===== src/rtl/i2s_frame_assembler_if.sv =====
// Bundle between the I2S receive codec, the frame assembler and the downstream EQ.
// slave: the assembler side; master: the side that drives samples and consumes frames.
interface i2s_frame_assembler_if #(
  parameter int OUT_W = 16
);
  logic [31:0]      sample_dat_i;
  logic             sample_vld_i;
  logic             ws_i;
  logic [OUT_W-1:0] frame_l_o;
  logic [OUT_W-1:0] frame_r_o;
  logic             frame_vld_o;
  logic             frame_rdy_i;
  logic             sync_o;
  logic             overflow_o;
  logic [7:0]       drop_cnt_o;

  modport slave (
    input  sample_dat_i, sample_vld_i, ws_i, frame_rdy_i,
    output frame_l_o, frame_r_o, frame_vld_o, sync_o, overflow_o, drop_cnt_o
  );

  modport master (
    output sample_dat_i, sample_vld_i, ws_i, frame_rdy_i,
    input  frame_l_o, frame_r_o, frame_vld_o, sync_o, overflow_o, drop_cnt_o
  );
endinterface


===== src/rtl/i2s_frame_assembler.sv =====
// Pairs I2S left/right samples into narrowed stereo frames and queues them in a FWFT FIFO.
// Define FRAME_ASM_SAT_ROUND_EN for round-half-up with positive saturation instead of truncation.
module i2s_frame_assembler #(
  parameter int IN_W       = 24,
  parameter int OUT_W      = 16,
  parameter int FIFO_DEPTH = 4
) (
  input  logic                   lmmi_clk_i,
  input  logic                   reset_n_i,
  i2s_frame_assembler_if.slave   bus
);

  localparam int              PTR_W   = $clog2(FIFO_DEPTH);
  localparam int              SHIFT   = IN_W - OUT_W;
  localparam logic [PTR_W:0]  DEPTH_C = (PTR_W+1)'(FIFO_DEPTH);

  typedef enum logic [1:0] {HUNT, WAIT_R, WAIT_L} state_t;

  state_t           state;
  logic [OUT_W-1:0] held_l;
  logic [OUT_W-1:0] sample_nar;
  logic             sync_q;
  logic             overflow_q;
  logic [7:0]       drop_cnt_q;

  logic [OUT_W-1:0] mem_l [FIFO_DEPTH];
  logic [OUT_W-1:0] mem_r [FIFO_DEPTH];
  logic [PTR_W-1:0] wr_ptr;
  logic [PTR_W-1:0] rd_ptr;
  logic [PTR_W:0]   count;

  logic empty, full, push, pop, push_ok, ovf_evt, misalign;

`ifdef FRAME_ASM_SAT_ROUND_EN
  localparam logic [IN_W:0] HALF = {{IN_W{1'b0}}, 1'b1} << (SHIFT - 1);
  logic [IN_W:0] rounded;
  logic          unused_bits;

  // NOTE: every signal written in always_comb gets a value on every path, so no latch is inferred.
  always_comb begin
    rounded = {bus.sample_dat_i[IN_W-1], bus.sample_dat_i[IN_W-1:0]} + HALF;
    // Only a positive input can overflow: the guard bit stays 0 while the MSB flips.
    if (!rounded[IN_W] && rounded[IN_W-1]) sample_nar = {1'b0, {(OUT_W-1){1'b1}}};
    else                                   sample_nar = rounded[IN_W-1:SHIFT];
  end

  assign unused_bits = ^{bus.sample_dat_i, rounded[SHIFT-1:0]};
`else
  logic unused_bits;

  assign sample_nar  = bus.sample_dat_i[IN_W-1 -: OUT_W];
  assign unused_bits = ^bus.sample_dat_i;
`endif

  assign empty    = (count == '0);
  assign full     = (count == DEPTH_C);
  assign pop      = !empty && bus.frame_rdy_i;
  assign push     = bus.sample_vld_i && bus.ws_i && (state == WAIT_R);
  assign push_ok  = push && (!full || pop);
  assign ovf_evt  = push && full && !pop;
  assign misalign = bus.sample_vld_i &&
                    (((state == WAIT_R) && !bus.ws_i) || ((state == WAIT_L) && bus.ws_i));

  // NOTE: sequential state uses non-blocking assignments so every register samples pre-edge values.
  always_ff @(posedge lmmi_clk_i) begin
    if (!reset_n_i) begin
      state      <= HUNT;
      held_l     <= '0;
      sync_q     <= 1'b0;
      overflow_q <= 1'b0;
      drop_cnt_q <= '0;
    end else begin
      if (bus.sample_vld_i) begin
        case (state)
          HUNT: begin
            if (!bus.ws_i) begin
              held_l <= sample_nar;
              state  <= WAIT_R;
              sync_q <= 1'b1;
            end
          end
          WAIT_R: begin
            if (bus.ws_i) state  <= WAIT_L;
            else          held_l <= sample_nar;
          end
          WAIT_L: begin
            if (!bus.ws_i) begin
              held_l <= sample_nar;
              state  <= WAIT_R;
            end else begin
              state  <= HUNT;
              sync_q <= 1'b0;
            end
          end
          default: begin
            state  <= HUNT;
            sync_q <= 1'b0;
          end
        endcase
      end
      if (ovf_evt) overflow_q <= 1'b1;
      if ((misalign || ovf_evt) && (drop_cnt_q != 8'hFF)) drop_cnt_q <= drop_cnt_q + 8'd1;
    end
  end

  always_ff @(posedge lmmi_clk_i) begin
    if (!reset_n_i) begin
      wr_ptr <= '0;
      rd_ptr <= '0;
      count  <= '0;
    end else begin
      if (push_ok) wr_ptr <= wr_ptr + PTR_W'(1);
      if (pop)     rd_ptr <= rd_ptr + PTR_W'(1);
      case ({push_ok, pop})
        2'b10:   count <= count + (PTR_W+1)'(1);
        2'b01:   count <= count - (PTR_W+1)'(1);
        default: count <= count;
      endcase
    end
  end

  // NOTE: storage is not reset; an empty count already masks stale entries at the outputs.
  always_ff @(posedge lmmi_clk_i) begin
    if (push_ok) begin
      mem_l[wr_ptr] <= held_l;
      mem_r[wr_ptr] <= sample_nar;
    end
  end

  assign bus.frame_vld_o = !empty;
  assign bus.frame_l_o   = empty ? '0 : mem_l[rd_ptr];
  assign bus.frame_r_o   = empty ? '0 : mem_r[rd_ptr];
  assign bus.sync_o      = sync_q;
  assign bus.overflow_o  = overflow_q;
  assign bus.drop_cnt_o  = drop_cnt_q;

endmodule


===== src/flat_wrapper.sv =====
// flat-port wrapper written by rule: the top's interface ports become plain ports
module i2s_frame_assembler_flat 
#(
  parameter int IN_W       = 24,
  parameter int OUT_W      = 16,
  parameter int FIFO_DEPTH = 4
)
  (lmmi_clk_i, reset_n_i, bus_sample_dat_i, bus_sample_vld_i, bus_ws_i, bus_frame_rdy_i, bus_frame_l_o, bus_frame_r_o, bus_frame_vld_o, bus_sync_o, bus_overflow_o, bus_drop_cnt_o);
  i2s_frame_assembler_if #(.OUT_W(OUT_W)) bus_i ();
  input  logic lmmi_clk_i;
  input  logic reset_n_i;
  input wire logic [$bits(bus_i.sample_dat_i)-1:0] bus_sample_dat_i;
  input wire logic [$bits(bus_i.sample_vld_i)-1:0] bus_sample_vld_i;
  input wire logic [$bits(bus_i.ws_i)-1:0] bus_ws_i;
  input wire logic [$bits(bus_i.frame_rdy_i)-1:0] bus_frame_rdy_i;
  output wire logic [$bits(bus_i.frame_l_o)-1:0] bus_frame_l_o;
  output wire logic [$bits(bus_i.frame_r_o)-1:0] bus_frame_r_o;
  output wire logic [$bits(bus_i.frame_vld_o)-1:0] bus_frame_vld_o;
  output wire logic [$bits(bus_i.sync_o)-1:0] bus_sync_o;
  output wire logic [$bits(bus_i.overflow_o)-1:0] bus_overflow_o;
  output wire logic [$bits(bus_i.drop_cnt_o)-1:0] bus_drop_cnt_o;
  assign bus_i.sample_dat_i = bus_sample_dat_i;
  assign bus_i.sample_vld_i = bus_sample_vld_i;
  assign bus_i.ws_i = bus_ws_i;
  assign bus_i.frame_rdy_i = bus_frame_rdy_i;
  assign bus_frame_l_o = bus_i.frame_l_o;
  assign bus_frame_r_o = bus_i.frame_r_o;
  assign bus_frame_vld_o = bus_i.frame_vld_o;
  assign bus_sync_o = bus_i.sync_o;
  assign bus_overflow_o = bus_i.overflow_o;
  assign bus_drop_cnt_o = bus_i.drop_cnt_o;
  i2s_frame_assembler #(.IN_W(IN_W), .OUT_W(OUT_W), .FIFO_DEPTH(FIFO_DEPTH)) u_core (.lmmi_clk_i(lmmi_clk_i), .reset_n_i(reset_n_i), .bus(bus_i));
endmodule

===== config.mk =====
export PLATFORM = asap7
export DESIGN_NAME = i2s_frame_assembler_flat
export DESIGN_NICKNAME = d
export VERILOG_FILES = /design/src/rtl/i2s_frame_assembler_if.sv /design/src/rtl/i2s_frame_assembler.sv /design/src/flat_wrapper.sv
export SDC_FILE = /design/constraint.sdc
export NUM_CORES = 1
export LEC_CHECK = 0
export BUFFER_PORTS_ARGS = -buffer_cell BUFx2_ASAP7_75t_R
export CORE_MARGIN = 1.5
export CORE_UTILIZATION = 50
export CORNER = WC
export CTS_CLUSTER_DIAMETER = 25
export DETAILED_ROUTE_END_ITERATION = 12
export GPL_TIMING_DRIVEN = 0
export PLACE_DENSITY = 0.81
export SETUP_SLACK_MARGIN = 30.0
export SLEW_MARGIN = 20
export SYNTH_ARGS = -nofsm -noshare
export SYNTH_HDL_FRONTEND = slang
export SYNTH_SLANG_ARGS = --single-unit

===== constraint.sdc =====
# times in ps, capacitances in fF
create_clock -name lmmi_clk_i -period 520 [get_ports lmmi_clk_i]
set_clock_uncertainty 20 [all_clocks]
set_input_delay 130 -clock lmmi_clk_i [delete_from_list [all_inputs] [get_ports lmmi_clk_i]]
set_output_delay 130 -clock lmmi_clk_i [all_outputs]
set_load 5 [all_outputs]

==> metrics.txt, run 1 <==
# TYPE chip_impl_metric gauge
chip_impl_metric{name="drt-vias-per-instance",unit=""} 7.270
chip_impl_info{name="violations",value="setup timing"} 1
chip_impl_metric{name="fin_cells",unit=""} 1089
chip_impl_metric{name="synth.net_count",unit=""} 909
chip_impl_metric{name="htree_levels",unit=""} 4
chip_impl_metric{name="worstPathRequired",unit="ps"} 370
chip_impl_metric{name="die_area",unit="sq um"} 324.7
chip_impl_metric{name="achievable-frequency",unit="GHz"} 1.639
chip_impl_metric{name="detail_route.wl_per_cell",unit="um"} 2.178
chip_impl_metric{name="ys.warnings.count",unit=""} 1
chip_impl_metric{name="core_area",unit="sq um"} 222.1
chip_impl_metric{name="nets",unit=""} 1003
chip_impl_metric{name="num_vias",unit=""} 7917
chip_impl_metric{name="tritoncts.num_buffers",unit=""} 17
chip_impl_metric{name="grt_pass1_vias",unit=""} 7069
chip_impl_metric{name="final.min_clock_period",unit="ps"} 610.3
chip_impl_info{name="endpoint_kind",value="primary output"} 1
chip_impl_metric{name="slew_viol_final",unit=""} 0
chip_impl_metric{name="final_critical_path_setup_slack",unit="ps"} -90.27
chip_impl_metric{name="rows",unit=""} 55
chip_impl_metric{name="power",unit="uW"} 744.1
chip_impl_metric{name="critical_path.max_fanout",unit=""} 10
chip_impl_metric{name="power.leakage",unit="nW"} 1929
chip_impl_metric{name="powerDensity",unit="mW/mm^2"} 5740
chip_impl_metric{name="slew-limit-headroom",unit="%"} 66.75
chip_impl_metric{name="routed_wl",unit="mm"} 2.372
chip_impl_metric{name="die_width",unit="um"} 18.02
chip_impl_metric{name="postSynthAreaPerCell",unit="sq um"} 0.1294
chip_impl_metric{name="timing_worst_slew_pin_value",unit="ps"} 106.4
chip_impl_metric{name="share_of_yosys_cell_area_claimed_by_the_top_area_cell_type",unit="%"} 42.65
chip_impl_metric{name="synthDistinctLibCells",unit=""} 25
chip_impl_info{name="setup.worst_path.class",value="reg2out"} 1
chip_impl_metric{name="fin_tns_setup",unit="ps"} -2758
chip_impl_metric{name="syn_area",unit="sq um"} 112.8
chip_impl_info{name="startpoint_type",value="flop"} 1
chip_impl_metric{name="layout.filler_cells",unit=""} 1114
chip_impl_info{name="rsz_0062_raised_after_global_routing",value="yes"} 1
chip_impl_metric{name="grt.overflow.total",unit=""} 0
chip_impl_info{name="yosysTopAreaCell",value="DFFHQNx1_ASAP7_75t_R"} 1
chip_impl_metric{name="place.detailed.instances",unit=""} 1044
chip_impl_metric{name="initial_utilization",unit="%"} 50.78
chip_impl_metric{name="post_route_cells_drive_above_1_share",unit="%"} 49.85
chip_impl_metric{name="post-route-period-util",unit="%"} 117.4
chip_impl_metric{name="drt_pass1_iterations",unit=""} 4
chip_impl_metric{name="setup_viol",unit=""} 33
chip_impl_metric{name="dp_hpwl",unit="mm"} 1.634
chip_impl_metric{name="cp.arrival",unit="ps"} 460
chip_impl_metric{name="floorplan.io_pins",unit=""} 80
chip_impl_metric{name="globalRouteTotalUtil",unit="%"} 8.887
chip_impl_metric{name="detail_route.iter0.violations",unit=""} 139
chip_impl_metric{name="grt_max_degree",unit=""} 17
chip_impl_metric{name="stdcell_area",unit="sq um"} 129.6
chip_impl_metric{name="portBuffers",unit=""} 62
chip_impl_metric{name="worst_skew_pair.late_latency",unit="ps"} 127
chip_impl_info{name="cts_tree",value="built"} 1
chip_impl_metric{name="remaining_drc_errors",unit=""} 0
chip_impl_metric{name="antenna_cells",unit=""} 0
chip_impl_metric{name="place_ws",unit="ps"} -26.52
chip_impl_metric{name="vdd_drop_max",unit="V"} 0.002367
chip_impl_metric{name="ys_seq_area_share",unit="%"} 42.65
chip_impl_metric{name="fin_hold_ws",unit="ps"} 29.83
chip_impl_metric{name="grt_first_pass_wirelength",unit="mm"} 3.646
chip_impl_metric{name="gpl.final_weighted_congestion",unit=""} 0.5668
chip_impl_metric{name="cts_clk_pin_slew_worst_paths",unit="ps"} 25
chip_impl_metric{name="placed_area",unit="sq um"} 120.5
chip_impl_info{name="clockRootBuffer",value="BUFx4_ASAP7_75t_R"} 1
chip_impl_info{name="status",value="complete, but fails checks"} 1
chip_impl_info{name="min_path_type",value="in2reg"} 1
chip_impl_metric{name="cts.sink_count",unit=""} 165
chip_impl_info{name="synth.area.top_cells",value="DFFHQNx1_ASAP7_75t_R 43%, OA21x2_ASAP7_75t_R 12%, NAND2x1_ASAP7_75t_R 12%"} 1
chip_impl_metric{name="die_height",unit="um"} 18.02
chip_impl_metric{name="area_delta_synth_final",unit="%"} 14.92
chip_impl_metric{name="route.antenna.remaining_nets",unit=""} 0
chip_impl_metric{name="timing_hold_violations_final",unit=""} 0
chip_impl_metric{name="synth-seq-cells",unit=""} 165
chip_impl_metric{name="cap_viol_max_count",unit=""} 0
chip_impl_metric{name="layout.core_utilization",unit="%"} 58.36
chip_impl_metric{name="synth_cells",unit=""} 872
chip_impl_metric{name="clock_path_buffers",unit=""} 2
## path summary, 6_finish.rpt
check | startpoint | endpoint | slack (ps) | depth (start not counted)
setup / recovery | flop | bus_frame_r_o[14] | -90 | 5
hold / removal | bus_sample_dat_i[23] | u_core.mem_r[0][15]$_DFFE_PP_ | 30 | 2
hold reg to reg | u_core.mem_l[1][14]$_DFFE_PP_ | u_core.mem_l[1][14]$_DFFE_PP_ | 61 | 1
setup reg to reg | u_core.count[2]$_SDFFE_PN0P_ | u_core.mem_r[2][11]$_DFFE_PP_ | 43 | 7
## cells in the final DEF (no fill, tap or decap), types with 3 or more instances in the layout
cell type and count:
INVx1_ASAP7_75t_R 85, INVx6_ASAP7_75t_R 3, AND3x1_ASAP7_75t_R 9, DFFHQNx1_ASAP7_75t_R 165
XNOR2x2_ASAP7_75t_R 3, BUFx3_ASAP7_75t_R 27, OR2x2_ASAP7_75t_R 31, INVx3_ASAP7_75t_R 3
BUFx12f_ASAP7_75t_R 3, BUFx24_ASAP7_75t_R 3, OR4x1_ASAP7_75t_R 9, OAI21x1_ASAP7_75t_R 4
AND4x1_ASAP7_75t_R 8, OA211x2_ASAP7_75t_R 84, AO21x1_ASAP7_75t_R 4, BUFx6f_ASAP7_75t_R 22
BUFx4f_ASAP7_75t_R 3, NAND2x1_ASAP7_75t_R 149, BUFx10_ASAP7_75t_R 18, OA21x2_ASAP7_75t_R 136
AND2x2_ASAP7_75t_R 39, NOR3x1_ASAP7_75t_R 5, BUFx2_ASAP7_75t_R 100, OR3x1_ASAP7_75t_R 12
NOR2x1_ASAP7_75t_R 6, AOI21x1_ASAP7_75t_R 34
## cell usage after synthesis
cell type / n
DFFHQNx1_ASAP7_75t_R: 165
NAND2x1_ASAP7_75t_R: 150
OA21x2_ASAP7_75t_R: 136
INVx1_ASAP7_75t_R: 86
OA211x2_ASAP7_75t_R: 84
BUFx2_ASAP7_75t_R: 60
AND2x2_ASAP7_75t_R: 40
AOI21x1_ASAP7_75t_R: 34
OR2x2_ASAP7_75t_R: 31
OR3x1_ASAP7_75t_R: 12
BUFx3_ASAP7_75t_R: 10
BUFx6f_ASAP7_75t_R: 10
OR4x1_ASAP7_75t_R: 10
AND3x1_ASAP7_75t_R: 9
AND4x1_ASAP7_75t_R: 8
NOR2x1_ASAP7_75t_R: 6
NOR3x1_ASAP7_75t_R: 5
AO21x1_ASAP7_75t_R: 4
OAI21x1_ASAP7_75t_R: 4
XNOR2x2_ASAP7_75t_R: 3
AND5x2_ASAP7_75t_R: 1
AO32x1_ASAP7_75t_R: 1
BUFx12f_ASAP7_75t_R: 1
INVx2_ASAP7_75t_R: 1
OA31x2_ASAP7_75t_R: 1
## sequential cells by signal, summed over array words and instances (netlist names), named ones only
register / cells
u_core.state: 2
u_core.bus.overflow_o: 1
u_core.mem_l: 64
u_core.count: 3
u_core.wr_ptr: 2
u_core.bus.sync_o: 1
u_core.rd_ptr: 2
u_core.mem_r: 64
u_core.bus.drop_cnt_o: 8
u_core.held_l: 16
## area by class of cell
cell class,count,area (sq um),area share [%]
plain buffers,81,8.077,6.231
multi-input cells,540,54.18,41.80
clock inverters,9,1.094,0.8435
well taps,110,3.208,2.474
clock buffers,23,5.161,3.982
flip-flops and latches,165,48.11,37.12
repair buffers,74,5.963,4.600
inverters,87,3.835,2.958
## power by group
part	switching, mW	internal, mW
Clock	0.119	0.174
Combinational	0.0315	0.0574
Sequential	0.0226	0.338
## worst max-delay path, cell delays in order (launching register included)
cell	delay, ps
DFFHQNx1_ASAP7_75t_R	88
BUFx5_ASAP7_75t_R	58
BUFx3_ASAP7_75t_R	50
OA211x2_ASAP7_75t_R	55
OA21x2_ASAP7_75t_R	38
BUFx2_ASAP7_75t_R	41
## kinds of logic (layout without fill, tap and decap cells)
group | count (synthesis) | count (layout) | share of synthesized area, %
DFF | 165 | 165 | 42.65
AOI/OAI and AO/OA | 264 | 264 | 25.53
xor gates and xnor gates | 3 | 3 | 0.4265
buffers and inverters | 168 | 274 | 9.564
and+or+nand+nor | 272 | 273 | 21.83
## per-layer routing
layer | share of wire [%] | routed length [um] | up-vias | global-route usage, %
M1 | - | - | 3064 | -
M3 | 48 | 1140 | 500 | 17.69
M2 | 39 | 914 | 4288 | 21.18
M5 | 2.5 | 60 | 0 | 2.123
M7 | 0 | 0 | - | 0
M4 | 11 | 257 | 65 | 2.265
M6 | 0 | 0 | 0 | 0
## what timing repair did
action / in CTS / in global routing
endpoints found under the hold margin: 0 / 0
hold buffers: 0 / 0
pin swaps: 1 / 0
setup buffers: 7 / 2
cloned: 4 / 0
resized for setup: 62 / 7
setup endpoints to repair: 35 / 95
Note: power is estimated with default switching activity, not from simulation.
==> run 2: changes to the inputs <==
--- a/config.mk
+++ b/config.mk
@@ -13,7 +13,7 @@
 export DETAILED_ROUTE_END_ITERATION = 12
 export GPL_TIMING_DRIVEN = 0
 export PLACE_DENSITY = 0.81
-export SETUP_SLACK_MARGIN = 30.0
+export SETUP_SLACK_MARGIN = 50.0
 export SLEW_MARGIN = 20
 export SYNTH_ARGS = -nofsm -noshare
 export SYNTH_HDL_FRONTEND = slang
==> run 2 against run 1 <==
Against the previous run: the run still ends with setup timing unresolved; core utilization grew 0.56 points; wire length grew 0.93%; combinational power is essentially flat; highest routed layer unchanged.
==> metrics.txt, run 2 (synthesized netlist as in run 1, its figures left out) <==
# TYPE chip_impl_metric gauge
chip_impl_info{name="status",value="complete, but fails checks"} 1
chip_impl_info{name="violations",value="setup timing"} 1
chip_impl_metric{name="cp.arrival",unit="ps"} 460
chip_impl_info{name="worstHoldStart",value="bus_sample_dat_i[22]"} 1
chip_impl_metric{name="critical_path.max_fanout",unit=""} 10
chip_impl_metric{name="setup_viol",unit=""} 33
chip_impl_metric{name="placed_area",unit="sq um"} 120.5
chip_impl_metric{name="num_vias",unit=""} 7882
chip_impl_metric{name="final_critical_path_setup_slack",unit="ps"} -90.08
chip_impl_metric{name="power.leakage",unit="nW"} 1974
chip_impl_metric{name="grt_first_pass_wirelength",unit="mm"} 3.677
chip_impl_metric{name="timing_hold_violations_final",unit=""} 0
chip_impl_metric{name="die_area",unit="sq um"} 324.7
chip_impl_info{name="startpoint_type",value="flop"} 1
chip_impl_metric{name="antenna_cells",unit=""} 0
chip_impl_metric{name="drt-vias-per-instance",unit=""} 7.152
chip_impl_metric{name="floorplan.io_pins",unit=""} 80
chip_impl_metric{name="post_route_cells_drive_above_1_share",unit="%"} 50.81
chip_impl_metric{name="tritoncts.num_buffers",unit=""} 17
chip_impl_info{name="endpoint_kind",value="primary output"} 1
chip_impl_metric{name="slew_viol_final",unit=""} 0
chip_impl_metric{name="detail_route.iter0.violations",unit=""} 126
chip_impl_metric{name="globalRouteTotalUtil",unit="%"} 8.906
chip_impl_metric{name="core_area",unit="sq um"} 222.1
chip_impl_metric{name="powerDensity",unit="mW/mm^2"} 5689
chip_impl_metric{name="drt_pass1_iterations",unit=""} 4
chip_impl_metric{name="rows",unit=""} 55
chip_impl_metric{name="grt.overflow.total",unit=""} 0
chip_impl_metric{name="cts.sink_count",unit=""} 165
chip_impl_metric{name="worstPathRequired",unit="ps"} 370
chip_impl_metric{name="fin_hold_ws",unit="ps"} 31.09
chip_impl_info{name="layout_common_cells",value="165 x DFFHQNx1_ASAP7_75t_R, 149 x NAND2x1_ASAP7_75t_R, 136 x OA21x2_ASAP7_75t_R, 109 x BUFx2_ASAP7_75t_R, 85 x INVx1_ASAP7_75t_R"} 1
chip_impl_metric{name="dp_hpwl",unit="mm"} 1.643
chip_impl_metric{name="gpl.final_weighted_congestion",unit=""} 0.5663
chip_impl_metric{name="htree_levels",unit=""} 4
chip_impl_info{name="most_frequent_standard_cell_in_the_layout_excluding_fill_and_tap_cells",value="DFFHQNx1_ASAP7_75t_R"} 1
chip_impl_info{name="largestRegisters",value="u_core.mem_l (64), u_core.mem_r (64), u_core.held_l (16)"} 1
chip_impl_metric{name="grt_pass1_vias",unit=""} 7236
chip_impl_info{name="rr_startpoint",value="u_core.state[1]$_SDFFE_PN0P_"} 1
chip_impl_metric{name="initial_utilization",unit="%"} 50.78
chip_impl_info{name="min_path_type",value="in2reg"} 1
chip_impl_metric{name="stdcell_area",unit="sq um"} 130.9
chip_impl_metric{name="detail_route.wl_per_cell",unit="um"} 2.172
chip_impl_info{name="clockRootBuffer",value="BUFx4_ASAP7_75t_R"} 1
chip_impl_info{name="rsz_0062_raised_after_global_routing",value="yes"} 1
chip_impl_metric{name="routed_wl",unit="mm"} 2.394
chip_impl_metric{name="portBuffers",unit=""} 62
chip_impl_metric{name="vdd_drop_max",unit="V"} 0.002345
chip_impl_metric{name="achievable-frequency",unit="GHz"} 1.639
chip_impl_metric{name="final.min_clock_period",unit="ps"} 610.1
chip_impl_metric{name="clock_path_buffers",unit=""} 2
chip_impl_metric{name="die_height",unit="um"} 18.02
chip_impl_metric{name="route.antenna.remaining_nets",unit=""} 0
chip_impl_metric{name="postCtsHoldBufs",unit=""} 0
chip_impl_metric{name="cap_viol_max_count",unit=""} 0
chip_impl_metric{name="area_delta_synth_final",unit="%"} 16.01
chip_impl_metric{name="power",unit="uW"} 744.5
chip_impl_info{name="setup.worst_path.class",value="reg2out"} 1
chip_impl_metric{name="post-route-period-util",unit="%"} 117.3
chip_impl_metric{name="layout.core_utilization",unit="%"} 58.92
chip_impl_metric{name="grt_max_degree",unit=""} 17
chip_impl_metric{name="slew-limit-headroom",unit="%"} 66.81
chip_impl_metric{name="timing_worst_slew_pin_value",unit="ps"} 106.2
chip_impl_metric{name="nets",unit=""} 1017
chip_impl_info{name="cts_tree",value="built"} 1
chip_impl_metric{name="remaining_drc_errors",unit=""} 0
chip_impl_metric{name="die_width",unit="um"} 18.02
chip_impl_metric{name="worst_skew_pair.late_latency",unit="ps"} 126
chip_impl_metric{name="cts_clk_pin_slew_worst_paths",unit="ps"} 24
run 2: path summary, 6_finish.rpt:
check	endpoint	slack, ps	cells after the start
max reg2reg	u_core.mem_l[1][7]$_DFFE_PP_	54	7
min	u_core.mem_r[0][14]$_DFFE_PP_	31	2
min reg2reg	u_core.mem_l[1][2]$_DFFE_PP_	61	1
max	bus_frame_r_o[11]	-90	5
run 2: layer usage:
metal	part of all wire [%]	up-vias	GRT usage (%)	wire length [um]
M5	2.0	0	1.701	47
M7	0	-	0	0
M3	50	430	18.49	1196
M2	38	4301	20.65	899
M6	0	0	0	0
M1	-	3090	-	-
M4	10	61	2.301	249
run 2: layout make-up:
type	count	area, sq um
plain buffers	81	8.442
clock buffers	25	5.482
clock inverters	6	0.5540
fillers	1074	91.26
inverters	87	3.835
multi-input cells	539	54.08
flip-flops and latches	165	48.11
well taps	110	3.208
repair buffers	89	7.159
run 2: repair_timing:
item                                    in CTS  in global routing
gates cloned                                 2                  1
endpoints found under the hold margin        0                  0
endpoints found under the setup margin     101                103
pin swaps                                    1                  4
gates resized for setup                     71                 18
setup buffers                               13                 11
run 2: report_power, final:
group | leakage, nW | internal [mW] | switching (mW)
Clock | 124 | 0.179 | 0.113
Sequential | 470 | 0.338 | 0.0227
Combinational | 1380 | 0.0576 | 0.0316
Total | 1970 | 0.575 | 0.168
run 2: through the flow:
stage / std cells / setup WS, ps / setup TNS, ps
6_report: 1102 / -90.08 / -2691
5_1_grt: 1102 / -104.8 / -3219
4_1_cts: 1090 / -86.17 / -2655
3_5_place_dp: 1044 / -27.15 / -1485
3_3_place_gp: 1044 / -22.11 / -1152
2_1_floorplan: 872 / 51.67 / 0
run 2: critical path: stages, from the launching register on:
cell and delay [ps]:
DFFHQNx1_ASAP7_75t_R 87, BUFx5_ASAP7_75t_R 59, BUFx3_ASAP7_75t_R 49, OA211x2_ASAP7_75t_R 55, OA21x2_ASAP7_75t_R 38, BUFx2_ASAP7_75t_R 42
==> run 3: changes to the inputs <==
--- a/config.mk
+++ b/config.mk
@@ -11,10 +11,10 @@
 export CORNER = WC
 export CTS_CLUSTER_DIAMETER = 25
 export DETAILED_ROUTE_END_ITERATION = 12
-export GPL_TIMING_DRIVEN = 0
 export PLACE_DENSITY = 0.81
 export SETUP_SLACK_MARGIN = 50.0
 export SLEW_MARGIN = 20
 export SYNTH_ARGS = -nofsm -noshare
 export SYNTH_HDL_FRONTEND = slang
 export SYNTH_SLANG_ARGS = --single-unit
+export TNS_END_PERCENT = 50
==> run 3 against run 2 <==
Against the previous run: the run still ends with setup timing unresolved; first-iteration DRC count rose by 37%; sequential power barely moved; die area did not move; count of clock-buffer cells in the layout fell by 1; register-to-register slack improved by 8 ps; fmax rose by 0.48%; wire length fell by 7.3%; clock power rose by 2%; combinational power fell by 2%; critical path type unchanged; critical endpoint is now bus_frame_l_o[9]; largest cell class unchanged.
==> metrics.txt, run 3 (synthesized netlist as in run 1, its figures left out) <==
# TYPE chip_impl_metric gauge
chip_impl_info{name="startpoint_type",value="flop"} 1
chip_impl_info{name="cts_tree",value="built"} 1
chip_impl_metric{name="timing_hold_violations_final",unit=""} 0
chip_impl_metric{name="vdd_drop_max",unit="V"} 0.002142
chip_impl_info{name="list_of_cells_traversed_by_the_critical_path",value="BUFx12f > BUFx6f > NAND2x1 > OA211x2 > OA21x2 > BUFx6f"} 1
chip_impl_info{name="status",value="complete, but fails checks"} 1
chip_impl_metric{name="powerDensity",unit="mW/mm^2"} 5723
chip_impl_metric{name="cap_viol_max_count",unit=""} 0
chip_impl_metric{name="initial_utilization",unit="%"} 50.78
chip_impl_metric{name="dp_hpwl",unit="mm"} 1.383
chip_impl_metric{name="grt_pass1_vias",unit=""} 6970
chip_impl_metric{name="slew_viol_final",unit=""} 0
chip_impl_metric{name="cp_slowest_stage_delay",unit="ps"} 120
chip_impl_metric{name="fin_cells",unit=""} 1051
chip_impl_metric{name="die_area",unit="sq um"} 324.7
chip_impl_metric{name="placed_area",unit="sq um"} 117.1
chip_impl_metric{name="die_width",unit="um"} 18.02
chip_impl_metric{name="antenna_cells",unit=""} 0
chip_impl_metric{name="layout.core_utilization",unit="%"} 59.02
chip_impl_metric{name="gpl.final_weighted_congestion",unit=""} 0.5298
chip_impl_metric{name="rows",unit=""} 55
chip_impl_metric{name="setup_viol",unit=""} 33
chip_impl_metric{name="slew-limit-headroom",unit="%"} 48.08
chip_impl_metric{name="area_delta_synth_final",unit="%"} 16.22
chip_impl_info{name="timing.critical_path.mode_cell",value="BUFx6f_ASAP7_75t_R"} 1
chip_impl_metric{name="cp.buffers_inverters",unit=""} 3
chip_impl_metric{name="grt_max_degree",unit=""} 37
chip_impl_metric{name="htree_levels",unit=""} 4
chip_impl_metric{name="achievable-frequency",unit="GHz"} 1.647
chip_impl_metric{name="post_route_cells_drive_above_1_share",unit="%"} 48.35
chip_impl_info{name="worst_path_dominant_cell_family",value="flip-flops"} 1
chip_impl_metric{name="fin_hold_ws",unit="ps"} 29.63
chip_impl_metric{name="cp.arrival",unit="ps"} 457
chip_impl_metric{name="globalRouteTotalUtil",unit="%"} 8.037
chip_impl_metric{name="grt.overflow.total",unit=""} 0
chip_impl_metric{name="power.leakage",unit="nW"} 2054
chip_impl_metric{name="num_vias",unit=""} 7648
chip_impl_info{name="critPathSlowestCell",value="DFFHQNx3_ASAP7_75t_R"} 1
chip_impl_metric{name="route.antenna.remaining_nets",unit=""} 0
chip_impl_metric{name="post-route-period-util",unit="%"} 116.8
chip_impl_metric{name="nets",unit=""} 965
chip_impl_info{name="largestRegisters",value="u_core.mem_l (64), u_core.mem_r (64), u_core.held_l (16)"} 1
chip_impl_metric{name="worst_skew_pair.late_latency",unit="ps"} 126
chip_impl_info{name="worstHoldStart",value="bus_sample_dat_i[18]"} 1
chip_impl_info{name="setup.worst_path.class",value="reg2out"} 1
chip_impl_metric{name="tritoncts.num_buffers",unit=""} 17
chip_impl_info{name="rsz_0062_raised_after_global_routing",value="yes"} 1
chip_impl_metric{name="die_height",unit="um"} 18.02
chip_impl_metric{name="detail_route.wl_per_cell",unit="um"} 2.112
chip_impl_metric{name="final.min_clock_period",unit="ps"} 607.2
chip_impl_info{name="most_frequent_standard_cell_in_the_layout_excluding_fill_and_tap_cells",value="DFFHQNx1_ASAP7_75t_R"} 1
chip_impl_metric{name="grt_first_pass_wirelength",unit="mm"} 3.416
chip_impl_metric{name="final_critical_path_setup_slack",unit="ps"} -87.15
chip_impl_metric{name="routed_wl",unit="mm"} 2.220
chip_impl_info{name="min_path_type",value="in2reg"} 1
chip_impl_info{name="violations",value="setup timing"} 1
chip_impl_metric{name="fin_tns_setup",unit="ps"} -2680
chip_impl_metric{name="core_area",unit="sq um"} 222.1
chip_impl_metric{name="place.detailed.instances",unit=""} 998
chip_impl_metric{name="drt-vias-per-instance",unit=""} 7.277
chip_impl_metric{name="cts_clk_pin_slew_worst_paths",unit="ps"} 26
chip_impl_info{name="layout_common_cells",value="164 x DFFHQNx1_ASAP7_75t_R, 144 x NAND2x1_ASAP7_75t_R, 136 x OA21x2_ASAP7_75t_R, 86 x INVx1_ASAP7_75t_R, 84 x OA211x2_ASAP7_75t_R"} 1
chip_impl_metric{name="clock_path_buffers",unit=""} 2
chip_impl_metric{name="critical_path.max_fanout",unit=""} 8
chip_impl_metric{name="detail_route.iter0.violations",unit=""} 173
chip_impl_metric{name="drt_pass1_iterations",unit=""} 4
chip_impl_metric{name="floorplan.io_pins",unit=""} 80
chip_impl_metric{name="timing_worst_slew_pin_value",unit="ps"} 166.1
chip_impl_info{name="clockRootBuffer",value="BUFx4_ASAP7_75t_R"} 1
chip_impl_metric{name="portBuffers",unit=""} 63
chip_impl_info{name="rr_startpoint",value="u_core.count[2]$_SDFFE_PN0P_"} 1
chip_impl_metric{name="stdcell_area",unit="sq um"} 131.1
chip_impl_metric{name="cts.sink_count",unit=""} 165
chip_impl_metric{name="remaining_drc_errors",unit=""} 0
chip_impl_info{name="endpoint_kind",value="primary output"} 1
chip_impl_metric{name="worstPathRequired",unit="ps"} 370
-- run 3: cell type report --
cell class / count / area [sq um]
inverter: 87 / 3.820
sequential: 165 / 48.14
clock inverter: 8 / 1.210
clock buffer: 24 / 5.409
tap: 110 / 3.208
timing repair buffer: 118 / 14.87
fill: 1063 / 91.02
multi-input combinational: 539 / 54.44
-- run 3: what timing repair did --
item / in CTS / in global routing
pin swaps: 13 / 11
setup buffers: 1 / 12
hold buffers: 0 / 0
gates resized for setup: 126 / 33
cloned: 4 / 4
endpoints found under the setup margin: 50 / 86
-- run 3: per-stage QoR --
step | total power [mW] | setup slack, ps
2_1_floorplan | 0.4465 | 51.67
3_3_place_gp | 0.4552 | 12.34
3_5_place_dp | 0.4566 | 9.918
4_1_cts | 0.7483 | -87.78
5_1_grt | 0.7668 | -101.7
6_report | 0.7503 | -87.15
-- run 3: worst paths after layout --
kind	to	slack [ps]	cells after the start
max	bus_frame_l_o[9]	-87	6
min	u_core.mem_r[0][10]$_DFFE_PP_	30	2
max reg2reg	u_core.mem_r[1][15]$_DFFE_PP_	62	7
min reg2reg	u_core.mem_l[0][6]$_DFFE_PP_	61	1
-- run 3: worst reg2reg max path: stages (launching register included) --
cell and delay [ps]:
DFFHQNx1_ASAP7_75t_R 99, BUFx3_ASAP7_75t_R 45, NOR2x1_ASAP7_75t_R 28, AND2x2_ASAP7_75t_R 46, OR4x1_ASAP7_75t_R 74, BUFx6f_ASAP7_75t_R 48
NAND2x1_ASAP7_75t_R 39, OA21x2_ASAP7_75t_R 34
-- run 3: power breakdown --
part           total (mW)  switching, mW  internal (mW)  leakage [nW]
clock               0.299          0.119          0.180           127
sequential          0.362         0.0233          0.338           471
combinational      0.0891         0.0306         0.0570          1460
total               0.750          0.173          0.575          2050
-- run 3: metal layers --
layer  vias to the layer above  GRT usage, %  share of wire (%)  wire (um)
M2                        4214         18.42                 38        837
M5                           0         2.210                2.5         56
M6                           0             0                  0          0
M3                         390         16.37                 50       1115
M1                        2986             -                  -          -
M7                           -             0                  0          0
M4                          58         2.084                9.5        211
